The PDK used here is ASAP7 with modified .lib files: the timing, capacitance and power values were changed, while the .lef, .gds and wire RC files are unchanged. All results below are for the modified .lib, and differ from what the original PDK gives.

File: src/rtl/dht11_reader.sv
// DHT11 single-wire sensor reader.
// Sends the host start pulse, follows the sensor's response handshake,
// decodes 40 data bits by their high-phase width and validates the checksum.
// A good frame is presented as {humidity_int, temperature_int} with a
// ready/data_used handshake; a failed read raises error until the next start.
module dht11_reader #(
   parameter int CLK_HZ        = 50_000_000,
   parameter int START_US      = 18000,
   parameter int TIMEOUT_US    = 200,
   parameter int BIT_THRESH_US = 50
) (
   input  logic        clk,
   input  logic        reset,
   input  logic        start,
   input  logic        dht_in,
   output logic        dht_oe,
   output logic [15:0] data_out,
   output logic        ready,
   input  logic        data_used,
   output logic        busy,
   output logic        error
);

   localparam int TICKS_PER_US = (CLK_HZ / 1_000_000 < 1) ? 1 : CLK_HZ / 1_000_000;
   localparam int PW           = (TICKS_PER_US > 1) ? $clog2(TICKS_PER_US) : 1;
   localparam int T_A          = (START_US > TIMEOUT_US) ? START_US : TIMEOUT_US;
   localparam int T_MAX        = ((T_A > BIT_THRESH_US) ? T_A : BIT_THRESH_US) + 1;
   localparam int TW           = $clog2(T_MAX + 1);

   typedef enum logic [2:0] {
      IDLE,
      START_LOW,
      WAIT_ACK,
      RESP_LOW,
      RESP_HIGH,
      BIT_LOW,
      BIT_HIGH,
      CHECK
   } state_t;

   state_t          state;
   state_t          state_next;

   logic            sync1;
   logic            sync2;
   logic            sync_prev;
   logic            rise;
   logic            fall;

   logic [PW-1:0]   presc;
   logic            tick;
   logic [TW-1:0]   timer;
   logic            phase_done;

   logic [5:0]      bit_cnt;
   logic [39:0]     shift;
   logic            shift_bit;
   logic [7:0]      sum;

   logic            accept;
   logic            shift_en;
   logic            frame_ok;
   logic            frame_bad;
   logic            timeout;

   // Edges are seen on the synchronized line one cycle after it settles.
   assign rise       = sync2 & ~sync_prev;
   assign fall       = ~sync2 & sync_prev;
   assign tick       = (presc == PW'(TICKS_PER_US - 1));
   assign phase_done = tick && (timer == TW'(TIMEOUT_US - 1));
   assign shift_bit  = (timer > TW'(BIT_THRESH_US));
   assign sum        = shift[39:32] + shift[31:24] + shift[23:16] + shift[15:8];

   // State register.
   always_ff @(posedge clk) begin
      // NOTE: registers take non-blocking assignments so every flop samples
      // the pre-edge values regardless of block ordering.
      if (reset) begin
         state <= IDLE;
      end else begin
         state <= state_next;
      end
   end

   // Next-state decode and per-state control strobes.
   always_comb begin
      // NOTE: every output of this block gets a default first, so no path
      // leaves a signal unassigned and no latch is inferred.
      state_next = state;
      accept     = 1'b0;
      shift_en   = 1'b0;
      frame_ok   = 1'b0;
      frame_bad  = 1'b0;
      timeout    = 1'b0;
      dht_oe     = 1'b0;
      busy       = 1'b1;
      case (state)
         IDLE: begin
            busy = 1'b0;
            if (start) begin
               accept     = 1'b1;
               state_next = START_LOW;
            end
         end
         START_LOW: begin
            dht_oe = 1'b1;
            if (tick && timer == TW'(START_US - 1)) begin
               state_next = WAIT_ACK;
            end
         end
         WAIT_ACK: begin
            if (fall)            state_next = RESP_LOW;
            else if (phase_done) timeout    = 1'b1;
         end
         RESP_LOW: begin
            if (rise)            state_next = RESP_HIGH;
            else if (phase_done) timeout    = 1'b1;
         end
         RESP_HIGH: begin
            if (fall)            state_next = BIT_LOW;
            else if (phase_done) timeout    = 1'b1;
         end
         BIT_LOW: begin
            if (rise)            state_next = BIT_HIGH;
            else if (phase_done) timeout    = 1'b1;
         end
         BIT_HIGH: begin
            if (fall) begin
               shift_en   = 1'b1;
               state_next = (bit_cnt == 6'd39) ? CHECK : BIT_LOW;
            end else if (phase_done) begin
               timeout = 1'b1;
            end
         end
         CHECK: begin
            if (shift[7:0] == sum) frame_ok  = 1'b1;
            else                   frame_bad = 1'b1;
            state_next = IDLE;
         end
         default: state_next = IDLE;
      endcase
      if (timeout) state_next = IDLE;
   end

   // Two-flop synchronizer plus the previous sample for edge detection.
   always_ff @(posedge clk) begin
      if (reset) begin
         sync1     <= 1'b0;
         sync2     <= 1'b0;
         sync_prev <= 1'b0;
      end else begin
         sync1     <= dht_in;
         sync2     <= sync1;
         sync_prev <= sync2;
      end
   end

   // Microsecond prescaler and phase timer, both restarted on every state change.
   always_ff @(posedge clk) begin
      if (reset || (state_next != state)) begin
         presc <= '0;
         timer <= '0;
      end else begin
         if (tick) presc <= '0;
         else      presc <= presc + 1'b1;
         if (tick && timer != TW'(T_MAX)) timer <= timer + 1'b1;
      end
   end

   // Data bit shift register, MSB first, with received-bit count.
   always_ff @(posedge clk) begin
      if (reset || accept) begin
         shift   <= '0;
         bit_cnt <= '0;
      end else if (shift_en) begin
         shift   <= {shift[38:0], shift_bit};
         bit_cnt <= bit_cnt + 1'b1;
      end
   end

   // Result registers: frame data, ready handshake and sticky error.
   always_ff @(posedge clk) begin
      if (reset) begin
         data_out <= 16'h0000;
         ready    <= 1'b0;
         error    <= 1'b0;
      end else if (accept) begin
         ready <= 1'b0;
         error <= 1'b0;
      end else begin
         // NOTE: the later assignment to ready wins, so a new valid frame
         // overrides a simultaneous consumer acknowledge.
         if (data_used) ready <= 1'b0;
         if (frame_ok) begin
            ready    <= 1'b1;
            data_out <= {shift[39:32], shift[23:16]};
         end
         if (frame_bad || timeout) error <= 1'b1;
      end
   end

endmodule

File: config.mk
export PLATFORM = asap7
export DESIGN_NAME = dht11_reader
export DESIGN_NICKNAME = d
export VERILOG_FILES = /design/src/rtl/dht11_reader.sv
export SDC_FILE = /design/constraint.sdc
export NUM_CORES = 1
export LEC_CHECK = 0
export CORE_AREA = 1 1 14 14.2
export CORNER = TC
export CTS_CLUSTER_SIZE = 8
export DETAILED_ROUTE_END_ITERATION = 8
export DIE_AREA = 0 0 15 15.2
export DONT_BUFFER_PORTS = 1
export PLACE_DENSITY = 0.68
export SLEW_MARGIN = 30
export SYNTH_ARGS = -nofsm -noshare
export SYNTH_HDL_FRONTEND = slang
export SYNTH_SLANG_ARGS = --single-unit
export TC_NLDM_LIB_FILES = /design/modified/asap7sc7p5t_AO_RVT_TT_nldm_211120.lib /design/modified/asap7sc7p5t_INVBUF_RVT_TT_nldm_220122.lib /design/modified/asap7sc7p5t_OA_RVT_TT_nldm_211120.lib /design/modified/asap7sc7p5t_SIMPLE_RVT_TT_nldm_211120.lib /design/modified/asap7sc7p5t_SEQ_RVT_TT_nldm_220123.lib
export TNS_END_PERCENT = 5
File: constraint.sdc
# times in ps, capacitances in fF
create_clock -name clk -period 450 [get_ports clk]
set_input_delay 90 -clock clk [delete_from_list [all_inputs] [get_ports clk]]
set_output_delay 90 -clock clk [all_outputs]
set_load 2 [all_outputs]
File: asap7_excerpts/config.mk
# Some lines of asap7/config.mk
# The design's config.mk overrides what is set with ?=.
export DONT_USE_CELLS          = *x1p*_ASAP7* *xp*_ASAP7*
export DONT_USE_CELLS          += SDF* ICG*
export PLACE_DENSITY ?= 0.60
export MIN_ROUTING_LAYER       ?= M2
export MIN_CLK_ROUTING_LAYER   ?= M4
export MAX_ROUTING_LAYER       ?= M7
File: asap7_excerpts/tech.lef
# Some lines of asap7/lef/asap7_tech_1x_201209.lef
LAYER M2
  TYPE ROUTING ;
  DIRECTION HORIZONTAL ;
  WIDTH 0.018 ;
  PITCH 0.045 0.036 ;
END M2
LAYER M3
  TYPE ROUTING ;
  DIRECTION VERTICAL ;
  PITCH 0.036 ;
  WIDTH 0.018 ;
END M3
LAYER M4
  TYPE ROUTING ;
  DIRECTION HORIZONTAL ;
  PITCH 0.048 ;
  WIDTH 0.024 ;
END M4
LAYER M5
  TYPE ROUTING ;
  DIRECTION VERTICAL ;
  PITCH 0.048 ;
  WIDTH 0.024 ;
END M5
LAYER M6
  TYPE ROUTING ;
  DIRECTION HORIZONTAL ;
  PITCH 0.064 ;
  WIDTH 0.032 ;
END M6
LAYER M7
  TYPE ROUTING ;
  DIRECTION VERTICAL ;
  PITCH 0.064 ;
  WIDTH 0.032 ;
  TYPE ROUTING ;
  DIRECTION VERTICAL ;
END M7
# Some lines of asap7/lef/asap7sc7p5t_28_R_1x_220121a.lef
SITE asap7sc7p5t
  CLASS CORE ;
  SIZE 0.054 BY 0.270 ;
END asap7sc7p5t
File: asap7_excerpts/setRC.tcl
# Some lines of asap7/setRC.tcl
# kohm/um and fF/um, for estimates until the routed wires are extracted.
set_layer_rc -layer M2 -resistance 4.62311E-02 -capacitance 1.84542E-01
set_layer_rc -layer M3 -resistance 3.63251E-02 -capacitance 1.53955E-01
set_layer_rc -layer M4 -resistance 2.03083E-02 -capacitance 1.89434E-01
set_layer_rc -layer M5 -resistance 1.93005E-02 -capacitance 1.71593E-01
set_layer_rc -layer M6 -resistance 1.18619E-02 -capacitance 1.76146E-01
set_layer_rc -layer M7 -resistance 1.25311E-02 -capacitance 1.47030E-01
set_wire_rc -signal -resistance 3.23151E-02 -capacitance 1.73323E-01
set_wire_rc -clock -resistance 5.13971E-02 -capacitance 1.44549E-01
File: asap7_excerpts/modified/cells.lib
/* modified .lib (not the original values) */
/* Excerpt of the modified library that the flow read. It holds, for a selection of cell families,
   the type with the most total area after synthesis (run 1). It also covers part of the worst setup
   path after layout (run 1). Some of that path's arcs have their delay table, with only the index
   points near the path's slews and loads. Of an arc's conditions, only those that set its delay on
   the path are kept. The other tables are samples, cut to their first index points. Units and
   nominal conditions, the same in each file, are given once. Everything else is left out. */
/* /design/modified/asap7sc7p5t_AO_RVT_TT_nldm_211120.lib (modified) */
library (asap7sc7p5t_AO_RVT_TT_nldm_211120) {
  delay_model : table_lookup;
  capacitive_load_unit (1,ff);
  leakage_power_unit : "1pW";
  time_unit : "1ps";
  voltage_unit : "1V";
  nom_voltage : 0.7;
  lu_table_template (delay_template_7x7_x1) {
    variable_1 : input_net_transition;
    variable_2 : total_output_net_capacitance;
  }
  cell (AO21x1_ASAP7_75t_R) {
    area : 0.08748;
    leakage_power () {
      value : 165.013;
    }
    pin (Y) {
      direction : output;
      function : "(A1 * A2) + (B)";
    }
    pin (A1) {
      direction : input;
      capacitance : 0.67279;
    }
    pin (A2) {
      direction : input;
      capacitance : 0.689724;
    }
    pin (B) {
      direction : input;
      capacitance : 0.690592;
    }
  }
  cell (AO222x2_ASAP7_75t_R) {
    area : 0.17496;
    pin (Y) {
      direction : output;
      function : "(A1 * A2) + (B1 * B2) + (C1 * C2)";
      timing () {
        related_pin : "B2";
        timing_sense : positive_unate;
        timing_type : combinational;
        when : "(A1 * !A2 * B1 * C1 * !C2)";
        cell_fall (delay_template_7x7_x1) {
          index_1 ("80, 160");
          index_2 ("1.44, 2.88, 5.76");
          values ( \
            "55.1825, 59.2938, 65.6644", \
            "68.2455, 72.5937, 79.2201" \
          );
        }
      }
    }
    pin (A1) {
      direction : input;
      capacitance : 0.66303;
    }
    pin (A2) {
      direction : input;
      capacitance : 0.622746;
    }
    pin (B1) {
      direction : input;
      capacitance : 0.658722;
    }
    pin (B2) {
      direction : input;
      capacitance : 0.603846;
    }
    pin (C1) {
      direction : input;
      capacitance : 0.712864;
    }
    pin (C2) {
      direction : input;
      capacitance : 0.660402;
    }
  }
}
/* /design/modified/asap7sc7p5t_INVBUF_RVT_TT_nldm_220122.lib (modified) */
library (asap7sc7p5t_INVBUF_RVT_TT_nldm_211120) {
  lu_table_template (delay_template_7x7_x1) {
    variable_1 : input_net_transition;
    variable_2 : total_output_net_capacitance;
  }
  cell (BUFx2_ASAP7_75t_R) {
    area : 0.0729;
    leakage_power () {
      value : 154.161;
    }
    pin (Y) {
      direction : output;
      function : "A";
      timing () {
        related_pin : "A";
        timing_sense : positive_unate;
        timing_type : combinational;
        cell_rise (delay_template_7x7_x1) {
          index_1 ("5, 10, 20");
          index_2 ("1.44, 2.88, 5.76");
          values ( \
            "11.6546, 13.9364, 18.0482", \
            "12.878, 15.1118, 19.299", \
            "15.1012, 17.3502, 21.4439" \
          );
        }
      }
    }
    pin (A) {
      direction : input;
      capacitance : 0.55565;
    }
  }
  cell (INVx1_ASAP7_75t_R) {
    area : 0.04374;
    leakage_power () {
      value : 95.667;
    }
    pin (Y) {
      direction : output;
      function : "!A";
      timing () {
        related_pin : "A";
        timing_sense : negative_unate;
        timing_type : combinational;
        cell_rise (delay_template_7x7_x1) {
          index_1 ("10, 20, 40");
          index_2 ("0.72, 1.44, 2.88, 5.76");
          values ( \
            "7.91642, 10.5705, 15.7547, 26.1516", \
            "10.5498, 13.8944, 19.2598, 29.5363", \
            "14.2778, 18.8357, 25.6949, 36.3653" \
          );
        }
      }
    }
    pin (A) {
      direction : input;
      capacitance : 0.669522;
    }
  }
}
/* /design/modified/asap7sc7p5t_OA_RVT_TT_nldm_211120.lib (modified) */
library (asap7sc7p5t_OA_RVT_TT_nldm_211120) {
  lu_table_template (delay_template_7x7_x1) {
    variable_1 : input_net_transition;
    variable_2 : total_output_net_capacitance;
  }
  power_lut_template (power_template_7x7_x1) {
    variable_1 : input_transition_time;
    variable_2 : total_output_net_capacitance;
  }
  cell (OA211x2_ASAP7_75t_R) {
    area : 0.11664;
    leakage_power () {
      value : 166.368;
    }
    pin (Y) {
      direction : output;
      function : "(A1 * B * C) + (A2 * B * C)";
      internal_power () {
        related_pin : "C";
        when : "(!A1 * A2 * B)";
        rise_power (power_template_7x7_x1) {
          index_1 ("5, 10");
          index_2 ("1.44, 2.88");
          values ( \
            "0.114944, 0.11872", \
            "0.11374, 0.117601" \
          );
        }
      }
    }
    pin (A1) {
      direction : input;
      capacitance : 0.47833;
    }
    pin (A2) {
      direction : input;
      capacitance : 0.50657;
    }
    pin (B) {
      direction : input;
      capacitance : 0.385936;
    }
    pin (C) {
      direction : input;
      capacitance : 0.396365;
    }
  }
  cell (OA21x2_ASAP7_75t_R) {
    area : 0.10206;
    pin (Y) {
      direction : output;
      function : "(A1 * B) + (A2 * B)";
      timing () {
        related_pin : "B";
        timing_sense : positive_unate;
        timing_type : combinational;
        when : "(A1 * !A2)";
        cell_rise (delay_template_7x7_x1) {
          index_1 ("5, 10");
          index_2 ("1.44, 2.88, 5.76");
          values ( \
            "12.4219, 14.5182, 18.1543", \
            "13.0779, 15.1732, 18.8172" \
          );
        }
      }
    }
    pin (A1) {
      direction : input;
      capacitance : 0.54359;
    }
    pin (A2) {
      direction : input;
      capacitance : 0.573193;
    }
    pin (B) {
      direction : input;
      capacitance : 0.561201;
    }
  }
}
/* /design/modified/asap7sc7p5t_SIMPLE_RVT_TT_nldm_211120.lib (modified) */
library (asap7sc7p5t_SIMPLE_RVT_TT_nldm_211120) {
  lu_table_template (delay_template_7x7_x1) {
    variable_1 : input_net_transition;
    variable_2 : total_output_net_capacitance;
  }
  power_lut_template (power_template_7x7_x1) {
    variable_1 : input_transition_time;
    variable_2 : total_output_net_capacitance;
  }
  cell (AND3x1_ASAP7_75t_R) {
    area : 0.08748;
    leakage_power () {
      value : 201.52;
    }
    pin (Y) {
      direction : output;
      function : "(A * B * C)";
      timing () {
        related_pin : "A";
        timing_sense : positive_unate;
        timing_type : combinational;
        cell_rise (delay_template_7x7_x1) {
          index_1 ("5, 10, 20");
          index_2 ("0.72, 1.44, 2.88");
          values ( \
            "12.7039, 14.8976, 18.6494", \
            "13.4554, 15.6766, 19.3853", \
            "15.1178, 17.2751, 21.0204" \
          );
        }
      }
    }
    pin (A) {
      direction : input;
      capacitance : 0.566165;
    }
    pin (B) {
      direction : input;
      capacitance : 0.530894;
    }
    pin (C) {
      direction : input;
      capacitance : 0.530198;
    }
  }
  cell (FAx1_ASAP7_75t_R) {
    area : 0.20412;
    leakage_power () {
      value : 369.209;
    }
    pin (CON) {
      direction : output;
      function : "(!A * !B) + (!A * !CI) + (!B * !CI)";
    }
    pin (SN) {
      direction : output;
      function : "(A * B * !CI) + (A * !B * CI) + (!A * B * CI) + (!A * !B * !CI)";
      timing () {
        related_pin : "B";
        timing_sense : non_unate;
        timing_type : combinational;
        cell_fall (delay_template_7x7_x1) {
          index_1 ("20, 40");
          index_2 ("0.72, 1.44");
          values ( \
            "27.5714, 36.9195", \
            "31.7331, 40.9458" \
          );
        }
      }
    }
    pin (A) {
      direction : input;
      capacitance : 1.75388;
    }
    pin (B) {
      direction : input;
      capacitance : 1.91684;
    }
    pin (CI) {
      direction : input;
      capacitance : 1.43468;
    }
  }
  cell (NAND2x1_ASAP7_75t_R) {
    area : 0.08748;
    leakage_power () {
      value : 148.714;
    }
    pin (Y) {
      direction : output;
      function : "(!A) + (!B)";
      timing () {
        related_pin : "A";
        timing_sense : negative_unate;
        timing_type : combinational;
        cell_rise (delay_template_7x7_x1) {
          index_1 ("5, 10");
          index_2 ("0.72, 1.44");
          values ( \
            "11.1035, 14.2752", \
            "12.939, 16.2148" \
          );
        }
      }
      internal_power () {
        related_pin : "B";
        rise_power (power_template_7x7_x1) {
          index_1 ("5, 10, 20");
          index_2 ("0.72, 1.44, 2.88");
          values ( \
            "0.139604, 0.145158, 0.149656", \
            "0.134112, 0.138463, 0.143496", \
            "0.128679, 0.13199, 0.137004" \
          );
        }
      }
    }
    pin (A) {
      direction : input;
      capacitance : 1.42586;
    }
    pin (B) {
      direction : input;
      capacitance : 1.42608;
    }
  }
  cell (NOR2x1_ASAP7_75t_R) {
    area : 0.08748;
    leakage_power () {
      value : 94.3722;
    }
    pin (Y) {
      direction : output;
      function : "(!A * !B)";
    }
    pin (A) {
      direction : input;
      capacitance : 1.3218;
    }
    pin (B) {
      direction : input;
      capacitance : 1.34268;
    }
  }
  cell (NOR3x2_ASAP7_75t_R) {
    area : 0.2916;
    pin (Y) {
      direction : output;
      function : "(!A * !B * !C)";
      timing () {
        related_pin : "A";
        timing_sense : negative_unate;
        timing_type : combinational;
        cell_fall (delay_template_7x7_x1) {
          index_1 ("40, 80, 160");
          index_2 ("5.76, 11.52, 23.04");
          values ( \
            "27.3672, 37.1746, 55.674", \
            "36.2017, 49.3392, 69.8125", \
            "49.0054, 67.0655, 94.0148" \
          );
        }
      }
    }
    pin (A) {
      direction : input;
      capacitance : 3.51496;
    }
    pin (B) {
      direction : input;
      capacitance : 3.43746;
    }
    pin (C) {
      direction : input;
      capacitance : 3.17101;
    }
  }
  cell (OR4x1_ASAP7_75t_R) {
    area : 0.10206;
    leakage_power () {
      value : 188.313;
    }
    pin (Y) {
      direction : output;
      function : "(A) + (B) + (C) + (D)";
      timing () {
        related_pin : "A";
        timing_sense : positive_unate;
        timing_type : combinational;
        cell_rise (delay_template_7x7_x1) {
          index_1 ("5, 10");
          index_2 ("0.72, 1.44");
          values ( \
            "7.82797, 9.60608", \
            "8.81101, 10.5807" \
          );
        }
      }
    }
    pin (A) {
      direction : input;
      capacitance : 0.739257;
    }
    pin (B) {
      direction : input;
      capacitance : 0.6843;
    }
    pin (C) {
      direction : input;
      capacitance : 0.679243;
    }
    pin (D) {
      direction : input;
      capacitance : 0.703368;
    }
  }
  cell (XNOR2x2_ASAP7_75t_R) {
    area : 0.16038;
    leakage_power () {
      value : 399.748;
    }
    pin (Y) {
      direction : output;
      function : "(A * B) + (!A * !B)";
      timing () {
        related_pin : "A";
        timing_sense : negative_unate;
        timing_type : combinational;
        when : "!B";
        cell_rise (delay_template_7x7_x1) {
          index_1 ("5, 10, 20");
          index_2 ("5.76, 11.52, 23.04");
          values ( \
            "30.9862, 40.3533, 58.8749", \
            "32.0808, 41.4446, 59.953", \
            "34.1231, 43.4844, 62.0057" \
          );
        }
      }
    }
    pin (A) {
      direction : input;
      capacitance : 1.22555;
    }
    pin (B) {
      direction : input;
      capacitance : 1.18484;
    }
  }
}
/* /design/modified/asap7sc7p5t_SEQ_RVT_TT_nldm_220123.lib (modified) */
library (asap7sc7p5t_SEQ_RVT_TT_nldm_220123) {
  lu_table_template (delay_template_7x7) {
    variable_1 : input_net_transition;
    variable_2 : total_output_net_capacitance;
  }
  power_lut_template (passive_power_template_7x1) {
    variable_1 : input_transition_time;
  }
  cell (DFFHQNx1_ASAP7_75t_R) {
    area : 0.2916;
    leakage_power () {
      value : 319.334;
    }
    pin (QN) {
      direction : output;
      function : "IQN";
      timing () {
        related_pin : "CLK";
        timing_sense : non_unate;
        timing_type : rising_edge;
        cell_fall (delay_template_7x7) {
          index_1 ("10, 20");
          index_2 ("1.44, 2.88");
          values ( \
            "30.3726, 35.1962", \
            "32.2709, 37.0935" \
          );
        }
      }
    }
    pin (CLK) {
      direction : input;
      capacitance : 0.455747;
      internal_power () {
        when : "(!D * !QN)";
        fall_power (passive_power_template_7x1) {
          index_1 ("5, 10");
          values ( \
            "0.350041, 0.347947" \
          );
        }
      }
    }
    pin (D) {
      direction : input;
      capacitance : 0.536469;
    }
    ff (IQN,IQNN) {
      clocked_on : "CLK";
      next_state : "!D";
    }
  }
}
(results with the modified .lib)
The excerpt's cells in the synthesized netlist (run 1)
{ "synth_cells_by_type": {"columns": ["cell_type", "n", "total_area_um2"], "rows": [
  ["DFFHQNx1", 91, 26.536],
  ["OA211x2", 64, 7.465],
  ["NAND2x1", 60, 5.249],
  ["INVx1", 96, 4.199],
  ["FAx1", 14, 2.858],
  ["XNOR2x2", 16, 2.566],
  ["BUFx2", 27, 1.968],
  ["AND3x1", 21, 1.837],
  ["OR4x1", 17, 1.735],
  ["OA21x2", 7, 0.714],
  ["AO21x1", 8, 0.700],
  ["NOR2x1", 7, 0.612],
  ["NOR3x2", 1, 0.292],
  ["AO222x2", 1, 0.175],
  ["other types (24)", 119, 14.157],
  ["all cells", 549, 71.063]
]} }

Slew, load and delay along the final worst setup path (run 1)
Extracted parasitics: loads include the wires, and delays are computed at the effective capacitance, not at the whole load.
{ "layout_path_start": {"path_kind": "reg-to-reg", "launch_clk_at_ps": 43.4} }
{ "layout_arcs": {"columns": ["cell_type", "pins", "edge_in_out", "input_wire_delay_ps", "input_slew_ps", "fanout", "load_cap_fF", "cell_delay_ps", "out_arrival_ps"], "rows": [
  ["DFFHQNx1", "CLK->QN", "rise->fall", 0.0, 18.4, 2, 2.09, 34.1, 77.5],
  ["INVx1", "A->Y", "fall->rise", 0.0, 17.5, 3, 3.40, 20.2, 97.7],
  ["FAx1", "B->SN", "rise->fall", 0.2, 31.1, 1, 0.79, 30.7, 128.6],
  ["INVx1", "A->Y", "fall->rise", 0.1, 19.2, 1, 1.49, 13.8, 142.5],
  ["FAx1", "CI->SN", "rise->fall", 0.1, 16.4, 5, 7.13, 104.0, 246.6],
  ["AO222x2", "B2->Y", "fall->fall", 0.9, 101.8, 1, 0.72, 56.6, 304.1],
  ["INVx1", "A->Y", "fall->rise", 0.0, 13.1, 1, 0.62, 8.3, 312.5],
  ["OA21x2", "B->Y", "rise->rise", 0.0, 8.8, 1, 2.62, 14.5, 327.0],
  ["NOR2x2", "A->Y", "rise->fall", 0.3, 10.1, 1, 1.32, 10.0, 337.4],
  ["XNOR2x2", "A->Y", "fall->rise", 0.1, 9.9, 18, 17.84, 49.4, 386.9],
  ["NOR3x2", "A->Y", "rise->fall", 0.9, 72.4, 17, 12.10, 46.8, 434.6],
  ["OA211x2", "A2->Y", "fall->fall", 3.5, 65.6, 1, 0.60, 26.8, 464.9]
]} }
{ "layout_capture": {"arrival_time_ps": 465.0, "required_ps": 490.2, "setup_slack_ps": 25.2} }

(results with the modified .lib)
==> qor_table.md, run 1 <==
| Step | Item | This run |
| --- | --- | --- |
| clock tree | Buffer levels on the longest clock path | 2 |
| routing | Wirelength per Cell | 1.83 um |
| clock tree | Gates resized, CTS repair | 0 |
| finish | Area Growth Syn to Fin | 2.67% |
| global routing | Global-route wire length before repair | 1920 um |
| logic synthesis | Yosys warning count | 1 |
| place | Pre-CTS worst setup slack | 32.5 ps |
| die | Ports | 25 |
| routing | Total via count after detailed routing | 4382 |
| logic synthesis | Most common library cells after synthesis | INVx1, DFFHQNx1, OA211x2 |
| die | Height of the die | 15.2 um |
| finish | Ratio of cells with drive above 1 in the final layout | 0.299 |
| global routing | Largest net degree at the start of global routing | 59 |
| routing | Routed via count divided by cell count | 6.98 |
| pwr | Fraction of power consumed by sequential logic | 0.533 |
| logic synthesis | Cell area after synthesis | 71.1 um2 |
| pwr | Maximum resistive drop on vdd | 1240 uV |
| run status | Result of the run | complete, no violations |
| global routing | Global route total overflow | 0 |
| die | Die width | 15 um |
| logic synthesis | Synthesized flop and latch total | 91 |
| critical path | Critical setup path kind | register to register |
| logic synthesis | Syn Nets | 568 |
| clock tree | Buffer count from post-CTS setup fixing | 0 |
| timing | Worst slew pin tran | 144 ps |
| timing | Crit path setup slack, layout | 25.2 ps |
| logic synthesis | Number of distinct standard cells referenced by the synthesized netlist | 38 |
| pwr | Static Leakage | 0.107 uW |
| logic synthesis | Dominant cell type by area after synthesis | DFFHQNx1 |
| die | Initial core utilization | 0.423 |
| run | Max cap viols | 0 |
| clock tree | Clock-pin slew on the worst setup and hold paths | 18 ps |
| clock tree | TritonCTS clock tree | done |
| global routing | Tot GR Track Use | 0.0645 |
| logic synthesis | Portion of synthesized cell area occupied by the leading cell type | 0.373 |
| die | Floorplan row count | 48 |
| logic synthesis | Most numerous cell in the Yosys netlist | INVx1 |
| worst hold path | HP Class | register to register |
| critical path | R2R setup slack | 25 ps |
| logic synthesis | Share of the yosys chip area belonging to registers | 0.373 |
| logic synthesis | Synthesized instance count | 549 |
| routing | Drt initial violations | 121 |
| clock tree | CTS sink count | 91 |
| pwr | Share of total power in combinational logic | 0.037 |
| clock tree | Later-pin clock latency in the skew report | 44 ps |
| timing | Highest achievable clock rate | 2350 MHz |
| logic synthesis | Async S/R FF share, synth | 0 |
| timing | Final critical-path share of the clock period | 0.944 |
| timing | Final hold violation count | 0 |
| die | Core area | 168 um2 |
| routing | Post-route antenna net violation count | 0 |
| finish | Antenna fix cells | 0 |
| timing | Clock skew | 4.15 ps |
| timing | Final count of pins violating max slew | 0 |
| clock tree | Depth of the CTS H-tree | 3 |
| timing | Final sum of negative setup slack | 0 ps |
| logic synthesis | Cell types with the largest area share after synthesis | DFFHQNx1, OA211x2, NAND2x1, INVx1, FAx1 |
| critical path | Data arrival time of the critical path | 465 ps |
| place | Number of buffer cells added on primary ports | 0 |
| critical path | Largest fanout of any net on the critical path | 18 |
| routing | DRC violations left | 0 |
| finish | Final cell area excluding filler cells | 73.0 um2 |
| pwr | Cell internal power dissipation | 191 uW |
| critical path | Worst setup SP type | register |
| pwr | Tot Pwr | 279 uW |
| pwr | Switching power | 88.0 uW |
| routing | Detailed-routing iteration count for the pre-antenna-repair pass | 3 |
| critical path | Type of destination of the critical path | register |
| place | HPWL reported at the end of detailed placement | 832 um |
| pwr | Switching share of power | 0.315 |
| timing | Min cycle time layout | 425 ps |
| routing | Detailed Route WL | 1150 um |
| clock tree | Root Buffer | BUFx4 |
| timing | Worst Hold Margin | 31.9 ps |
| timing | Setup repair after global routing missed its margin | no |
| timing | Final setup violation count | 0 |
| die | Total Die Area | 228 um2 |
| logic synthesis | Syn avg cell area | 0.129 um2 |
| pwr | Clock network fraction of total power | 0.430 |
| timing | Max transition margin | 0.551 |
| place | Routability cong. | 0.539 |
| place | Area after DPL | 71.2 um2 |
| critical path | Crit path required time | 490 ps |
| logic synthesis | Post-synth top flop | DFFHQNx1 |
| finish | Net count, final | 546 |
| clock tree | Number of buffers inserted during clock tree synthesis | 9 |
| global routing | Vias in the first global route | 4151 |
| clock tree | Count of hold-fix buffers inserted at cts | 0 |
| pwr | Pwr dens | 3830 nW/um2 |
flip-flops by register name, summed over array words and instances (netlist names):
| name | cells |
|---|---|
| data_out | 16 |
| state | 3 |
| sync_prev | 1 |
| timer | 15 |
| shift | 40 |
| bit_cnt | 6 |
| sync2 | 1 |
| ready | 1 |
| presc | 6 |
| sync1 | 1 |
| error | 1 |
path summary, 6_finish.rpt:
kind,from,to,cells past startpoint
worst min-delay path,sync1$_SDFF_PP0_,sync2$_SDFF_PP0_,1
worst min register to register,sync1$_SDFF_PP0_,sync2$_SDFF_PP0_,1
worst max register to register,shift[20]$_SDFFE_PP0P_,data_out[14]$_SDFFE_PP0P_,11
worst max-delay path,shift[20]$_SDFFE_PP0P_,data_out[14]$_SDFFE_PP0P_,11
power by group through the flow:
stage	Clock, uW	Sequential [uW]	Combinational (uW)
finish	120	149	10.3
global route	129	149	11.0
CTS	123	149	10.4
detailed placement	0	154	10.3
global placement	0	154	10.2
floorplan	0	153	11.6
critical path, cell delays in order (launching register included):
cell      delay, ps
DFFHQNx1         34
INVx1            20
FAx1             31
INVx1            14
FAx1            104
AO222x2          57
INVx1             8
OA21x2           15
NOR2x2           10
XNOR2x2          49
NOR3x2           47
OA211x2          27
per-layer routing:
layer	part of all wire	wire length [um]	global-route usage
M7	0	0	0
M6	0	0	0
M5	0.021	24	0.0165
M4	0.071	82	0.0287
M3	0.51	591	0.135
M2	0.39	453	0.133
layout make-up:
| class | instances | area, um2 |
|---|---|---|
| clock inverters | 3 | 0.204 |
| well taps | 96 | 2.80 |
| fillers | 810 | 95.0 |
| clock buffers | 13 | 1.56 |
| multi-input cells | 327 | 37.4 |
| flip-flops and latches | 91 | 26.5 |
| inverters | 96 | 4.20 |
| repair buffers | 2 | 0.233 |
cell usage in the layout (no fill, tap or decap), types with 2 or more instances in the layout:
cell	n
OR2x2	11
NOR3x1	2
BUFx4	9
OA211x2	64
XOR2x2	8
OR4x2	7
OR5x1	3
AOI21x1	4
AND4x1	5
MAJx2	2
OR3x1	18
OR4x1	17
AND2x2	16
FAx1	14
NAND2x1	60
DFFHQNx1	91
AND3x1	21
INVx1	96
INVx2	2
OA31x2	3
BUFx2	2
AND5x1	7
XNOR2x2	16
NOR2x2	2
OAI21x1	8
OA21x2	7
NOR2x1	7
AO21x1	8
NAND3x1	2
XNOR2x1	7
kinds of logic after synthesis:
family,share of synthesized area
AND/OR/NAND/NOR,0.240
buffers and inverters,0.0999
AO/OA/AOI/OAI,0.171
flip-flops,0.373
XOR/XNOR,0.0714
adder cells (fa/ha/maj),0.0439
through the flow:
stage           util  instances
2_1_floorplan      -        549
3_3_place_gp   0.424        612
3_5_place_dp   0.424        612
4_1_cts        0.434        628
5_1_grt        0.434        628
6_report       0.434        628
Power figures use the tool's default switching activity.
==> inputs of run 2 (changes only) <==
--- a/config.mk
+++ b/config.mk
@@ -5,13 +5,15 @@
 export SDC_FILE = /design/constraint.sdc
 export NUM_CORES = 1
 export LEC_CHECK = 0
-export CORE_AREA = 1 1 14 14.2
+export CELL_PAD_IN_SITES_DETAIL_PLACEMENT = 1
+export CELL_PAD_IN_SITES_GLOBAL_PLACEMENT = 2
+export CORE_AREA = 1 1 14.2 14.4
 export CORNER = TC
 export CTS_CLUSTER_SIZE = 8
 export DETAILED_ROUTE_END_ITERATION = 8
-export DIE_AREA = 0 0 15 15.2
+export DIE_AREA = 0 0 15.2 15.4
 export DONT_BUFFER_PORTS = 1
-export PLACE_DENSITY = 0.68
+export PLACE_DENSITY = 0.88
 export SLEW_MARGIN = 30
 export SYNTH_ARGS = -nofsm -noshare
 export SYNTH_HDL_FRONTEND = slang
(results with the modified .lib)
==> qor_table.md, run 2 (synthesis results as in run 1) <==
| Step | Item | This run |
| --- | --- | --- |
| run status | Result of the run | complete, no violations |
| critical path | FF-to-FF path depth | 12 |
| worst hold path | HP Class | register to register |
| worst hold path | Worst-case hold path end point | sync2$_SDFF_PP0_ |
| routing | Post-route antenna net violation count | 0 |
| critical path | Startpoint of the worst register-to-register path | shift[17]$_SDFFE_PP0P_ |
| timing | Min cycle time layout | 427 ps |
| critical path | Standard cell with the maximum stage delay on the critical path | FAx1 |
| critical path | R2R Path End | data_out[3]$_SDFFE_PP0P_ |
| pwr | Static Leakage | 0.109 uW |
| critical path | Critical setup path kind | register to register |
| routing | Drt initial violations | 90 |
| finish | Post-layout utilization of the core | 0.423 |
| clock tree | Number of buffers inserted during clock tree synthesis | 9 |
| clock tree | Gates resized, CTS repair | 0 |
| critical path | Type of destination of the critical path | register |
| finish | Antenna fix cells | 0 |
| clock tree | TritonCTS clock tree | done |
| finish | Most common library cell in the layout ignoring fill and taps | INVx1 |
| timing | Final sum of negative setup slack | 0 ps |
| clock tree | Clock-pin slew on the worst setup and hold paths | 20 ps |
| timing | Max transition margin | 0.462 |
| timing | Worst slew pin tran | 172 ps |
| die | Initial core utilization | 0.409 |
| pwr | Pwr dens | 3960 nW/um2 |
| clock tree | Depth of the CTS H-tree | 3 |
| timing | Final critical-path share of the clock period | 0.950 |
| pwr | Maximum resistive drop on vdd | 1320 uV |
| place | Number of instances in the placed design | 614 |
| timing | Highest achievable clock rate | 2340 MHz |
| finish | Fillers | 1038 |
| clock tree | Later-pin clock latency in the skew report | 44 ps |
| timing | Crit path setup slack, layout | 22.6 ps |
| die | Core area | 174 um2 |
| die | Die width | 15.2 um |
| worst hold path | Worst Hold Path Cells | 1 |
| timing | Setup repair after global routing missed its margin | no |
| timing | Final hold violation count | 0 |
| global routing | Global route total overflow | 0 |
| finish | Area Growth Syn to Fin | 3.28% |
| routing | Routed via count divided by cell count | 6.99 |
| place | Routability cong. | 0.535 |
| routing | DRC violations left | 0 |
| finish | Top register by number of flip-flops | shift |
| critical path | Critical path's most frequent cell | FAx1 |
| finish | Net count, final | 549 |
| routing | Wirelength per Cell | 2.04 um |
| critical path | Largest fanout of any net on the critical path | 11 |
| global routing | Vias in the first global route | 4456 |
| finish | Count of placed standard cells in the final layout, fillers left out | 633 |
| timing | Final count of pins violating max slew | 0 |
| timing | Clock skew | 3.44 ps |
| routing | Detailed Route WL | 1290 um |
| finish | Ratio of cells with drive above 1 in the final layout | 0.303 |
| timing | Final setup violation count | 0 |
| routing | Detailed-routing iteration count for the pre-antenna-repair pass | 3 |
| global routing | Tot GR Track Use | 0.0701 |
| finish | Largest registers | shift (40), data_out (16), timer (15) |
| place | Number of buffer cells added on primary ports | 0 |
| die | Height of the die | 15.4 um |
| die | Total Die Area | 234 um2 |
| clock tree | Buffer count from post-CTS setup fixing | 0 |
| clock tree | CTS sink count | 91 |
| clock tree | Buffer levels on the longest clock path | 2 |
| place | HPWL reported at the end of detailed placement | 946 um |
| critical path | Maximum cell stage delay along the critical path | 65 ps |
| clock tree | Count of hold-fix buffers inserted at cts | 0 |
| place | Pre-CTS worst setup slack | 25.7 ps |
| critical path | Data arrival time of the critical path | 468 ps |
| finish | Flip-flop count of the largest register after layout | 40 |
| timing | Worst Hold Margin | 33.7 ps |
| run | Max cap viols | 0 |
| clock tree | Root Buffer | BUFx4 |
| critical path | Series of cell instances along the critical path | INVx1 -> FAx1 -> FAx1 -> NAND2x1 -> FAx1 -> XNOR2x2 -> XNOR2x2 -> OR4x1 -> OR5x1 -> BUFx3 -> OR4x2 -> OA211x2 |
| die | Ports | 25 |
| global routing | Largest net degree at the start of global routing | 49 |
| critical path | R2R setup slack | 23 ps |
| die | Floorplan row count | 49 |
| critical path | Worst setup SP type | register |
| routing | Total via count after detailed routing | 4422 |
| critical path | Crit path required time | 490 ps |
| finish | Commonest cells after routing, fill and taps aside | INVx1, DFFHQNx1, OA211x2 |
| global routing | Global-route wire length before repair | 2150 um |
| worst hold path | Startpoint of the lowest-slack hold path | sync1$_SDFF_PP0_ |
-- run 2: cell count changes in the layout (fill, tap and decap cells not counted), sizes merged --
| cell | previous run | this run |
|---|---|---|
| INV | 99 | 101 |
| BUF | 15 | 16 |
-- run 2: per-stage QoR --
stage / power, uW / instance area, um2
CTS: 293 / 73.1
floorplan: 165 / 71.1
global placement: 165 / 71.3
global route: 300 / 73.4
detailed placement: 165 / 71.3
finish: 291 / 73.4
-- run 2: worst max-delay path by stage --
stage,start,to
after floorplan,shift[17]$_SDFFE_PP0P_,data_out[10]$_SDFFE_PP0P_
after global placement,shift[17]$_SDFFE_PP0P_,data_out[1]$_SDFFE_PP0P_
after detailed placement,shift[17]$_SDFFE_PP0P_,data_out[2]$_SDFFE_PP0P_
after CTS,shift[17]$_SDFFE_PP0P_,data_out[3]$_SDFFE_PP0P_
after global routing,shift[17]$_SDFFE_PP0P_,data_out[3]$_SDFFE_PP0P_
final,shift[17]$_SDFFE_PP0P_,data_out[3]$_SDFFE_PP0P_
-- run 2: per-layer routing --
layer  GRT usage  up-vias  routed length [um]
M2         0.146     2520                 497
M3         0.148      126                 682
M4        0.0302       24                  90
M6             0        0                   0
M7             0        -                   0
M5        0.0163        0                  24
M1             -     1752                   -
-- run 2: power by group --
| group | switching (uW) | internal, uW |
|---|---|---|
| clock network | 89.0 | 42.4 |
| registers | 2.34 | 146 |
| logic | 7.54 | 2.90 |
-- run 2: critical path: cells and delay by family, from the launching register on --
| kind | cells | cell delay, ps |
|---|---|---|
| buffers and inverters | 2 | 47 |
| xor gates and xnor gates | 2 | 57 |
| DFF | 1 | 35 |
| and+or+nand+nor | 4 | 129 |
| AOI/OAI and AO/OA | 1 | 20 |
| adders and majority gates | 3 | 132 |
-- run 2: final cells by class --
cell class / instances / area [um2] / share of cell area
clock buffers: 11 / 1.41 / 0.0193
clock inverters: 5 / 0.467 / 0.00636
well taps: 98 / 2.86 / 0.0389
inverters: 96 / 4.20 / 0.0572
repair buffers: 5 / 0.496 / 0.00675
flip-flops and latches: 91 / 26.5 / 0.362
multi-input cells: 327 / 37.4 / 0.510
==> inputs of run 3 (changes only) <==
--- a/config.mk
+++ b/config.mk
@@ -7,13 +7,13 @@
 export LEC_CHECK = 0
 export CELL_PAD_IN_SITES_DETAIL_PLACEMENT = 1
 export CELL_PAD_IN_SITES_GLOBAL_PLACEMENT = 2
-export CORE_AREA = 1 1 14.2 14.4
+export CORE_AREA = 1 1 13 15.6
 export CORNER = TC
 export CTS_CLUSTER_SIZE = 8
 export DETAILED_ROUTE_END_ITERATION = 8
-export DIE_AREA = 0 0 15.2 15.4
+export DIE_AREA = 0 0 14 16.6
 export DONT_BUFFER_PORTS = 1
-export PLACE_DENSITY = 0.88
+export PLACE_DENSITY = 0.89
 export SLEW_MARGIN = 30
 export SYNTH_ARGS = -nofsm -noshare
 export SYNTH_HDL_FRONTEND = slang
(results with the modified .lib)
==> qor_table.md, run 3 (synthesis results as in run 1) <==
| Step | Item | This run |
| --- | --- | --- |
| timing | Final sum of negative setup slack | 0 ps |
| die | Die width | 14 um |
| pwr | Pwr dens | 3940 nW/um2 |
| timing | Min cycle time layout | 422 ps |
| die | Core area | 171 um2 |
| finish | Largest registers | shift (40), data_out (16), timer (15) |
| worst hold path | Worst Hold Path Cells | 1 |
| routing | Detailed Route WL | 1290 um |
| critical path | Number of logic stages on the critical path including buffering | 11 |
| pwr | Tot Pwr | 291 uW |
| routing | Total via count after detailed routing | 4374 |
| routing | DRC violations left | 0 |
| routing | Post-route antenna net violation count | 0 |
| critical path | R2R Path End | data_out[0]$_SDFFE_PP0P_ |
| finish | Fillers | 1062 |
| finish | Commonest cells after routing, fill and taps aside | INVx1, DFFHQNx1, OA211x2 |
| global routing | Global-route wire length before repair | 2090 um |
| critical path | CP delay by family, top | adder cells |
| critical path | FF-to-FF path depth | 11 |
| clock tree | TritonCTS clock tree | done |
| timing | Final critical-path share of the clock period | 0.938 |
| clock tree | Clock-pin slew on the worst setup and hold paths | 19 ps |
| global routing | Global route total overflow | 0 |
| place | Pre-CTS worst setup slack | 31.1 ps |
| critical path | Crit path required time | 491 ps |
| timing | Worst slew pin tran | 138 ps |
| critical path | R2R setup slack | 28 ps |
| routing | Total routed wire length on the M2 layer | 486 um |
| pwr | Maximum resistive drop on vdd | 1410 uV |
| clock tree | Number of buffers inserted during clock tree synthesis | 9 |
| critical path | Worst Setup EP | data_out[0]$_SDFFE_PP0P_ |
| place | HPWL reported at the end of detailed placement | 940 um |
| die | Ports | 25 |
| clock tree | Buffer levels on the longest clock path | 2 |
| critical path | Data arrival time of the critical path | 463 ps |
| clock tree | CTS sink count | 91 |
| finish | Net count, final | 548 |
| routing | Routed via count divided by cell count | 6.83 |
| die | Height of the die | 16.6 um |
| clock tree | Buffer count from post-CTS setup fixing | 0 |
| timing | Final setup violation count | 0 |
| place | Area after DPL | 71.7 um2 |
| routing | Detailed-routed wire length on M3 | 697 um |
| critical path | Worst setup SP type | register |
| routing | Routed length on M4 | 66 um |
| timing | Clock skew | 3.49 ps |
| global routing | Tot GR Track Use | 0.0697 |
| clock tree | Gates resized, CTS repair | 0 |
| timing | Final count of pins violating max slew | 0 |
| clock tree | Count of hold-fix buffers inserted at cts | 0 |
| critical path | Standard cell with the maximum stage delay on the critical path | FAx1 |
| finish | Antenna fix cells | 0 |
| pwr | Static Leakage | 0.108 uW |
| timing | Max transition margin | 0.567 |
| die | Total Die Area | 232 um2 |
| clock tree | Depth of the CTS H-tree | 3 |
| finish | Post-layout utilization of the core | 0.431 |
| critical path | Number of buffers and inverters on the critical path | 3 |
| global routing | Largest net degree at the start of global routing | 49 |
| finish | Final cell area excluding filler cells | 73.7 um2 |
| clock tree | Later-pin clock latency in the skew report | 44 ps |
| critical path | Setup crit start | shift[20]$_SDFFE_PP0P_ |
| critical path | Maximum cell stage delay along the critical path | 102 ps |
| finish | Top register by number of flip-flops | shift |
| finish | Flip-flop count of the largest register after layout | 40 |
| routing | Wirelength per Cell | 2.01 um |
| run status | Result of the run | complete, no violations |
| place | Routability cong. | 0.529 |
| critical path | Series of cell instances along the critical path | INVx1 -> FAx1 -> INVx1 -> FAx1 -> AO222x2 -> INVx1 -> OA21x2 -> NOR2x2 -> XNOR2x2 -> NOR3x2 -> OA211x2 |
| critical path | Critical setup path kind | register to register |
| timing | Crit path setup slack, layout | 27.8 ps |
| die | Initial core utilization | 0.416 |
| routing | Drt initial violations | 109 |
| critical path | Startpoint of the worst register-to-register path | shift[20]$_SDFFE_PP0P_ |
| place | Number of buffer cells added on primary ports | 0 |
| run | Max cap viols | 0 |
| die | Floorplan row count | 53 |
| critical path | Type of destination of the critical path | register |
| finish | Area Growth Syn to Fin | 3.67% |
| clock tree | Root Buffer | BUFx4 |
| global routing | Vias in the first global route | 4369 |
| critical path | Critical path's most frequent cell | INVx1 |
| finish | Ratio of cells with drive above 1 in the final layout | 0.301 |
| timing | Highest achievable clock rate | 2370 MHz |
| routing | Detailed-routing iteration count for the pre-antenna-repair pass | 2 |
| worst hold path | HP Class | register to register |
| timing | Setup repair after global routing missed its margin | no |
| finish | Most common library cell in the layout ignoring fill and taps | INVx1 |
| critical path | Largest fanout of any net on the critical path | 18 |
| timing | Final hold violation count | 0 |
-- run 3: changes by cell type in the layout (fill, tap and decap cells not counted), sizes merged --
| cell | delta |
|---|---|
| INV | -3 |
| BUF | +2 |
-- run 3: layout make-up --
class | count | area (um2) | share of cell area
Multi-Input combinational cell | 327 | 37.4 | 0.508
Inverter | 96 | 4.20 | 0.0570
Tap cell | 106 | 3.09 | 0.0420
Clock inverter | 2 | 0.131 | 0.00178
Sequential cell | 91 | 26.5 | 0.360
Timing Repair Buffer | 4 | 0.408 | 0.00554
Clock buffer | 14 | 1.88 | 0.0255
-- run 3: how the worst min path moves through the flow --
| stage | startpoint | end | slack [ps] |
|---|---|---|---|
| 6_report | sync1$_SDFF_PP0_ | sync2$_SDFF_PP0_ | 33 |
| 3_3_place_gp | sync1$_SDFF_PP0_ | sync2$_SDFF_PP0_ | 32 |
| 2_1_floorplan | sync1$_SDFF_PP0_ | sync2$_SDFF_PP0_ | 32 |
| 5_1_grt | sync1$_SDFF_PP0_ | sync2$_SDFF_PP0_ | 35 |
| 4_1_cts | sync1$_SDFF_PP0_ | sync2$_SDFF_PP0_ | 33 |
| 3_5_place_dp | sync1$_SDFF_PP0_ | sync2$_SDFF_PP0_ | 33 |
-- run 3: per-stage QoR --
stage / cells / hold WS [ps]
2_1_floorplan: 549 / 31.7
3_3_place_gp: 624 / 32.0
3_5_place_dp: 624 / 33.3
4_1_cts: 640 / 33.1
5_1_grt: 640 / 35.0
6_report: 640 / 33.0
-- run 3: layer usage --
metal  global-route usage  vias up  part of all wire
M1                      -     1755                 -
M2                  0.139     2464              0.38
M3                  0.155      122              0.54
M4                 0.0180       33             0.051
M5                 0.0244        0             0.028
M6                      0        0                 0
M7                      0        -                 0
-- run 3: report_power, final --
part,switching (uW),internal [uW]
Sequential,2.35,147
Clock,80.5,50.5
Combinational,7.62,2.90
Total,90.4,200
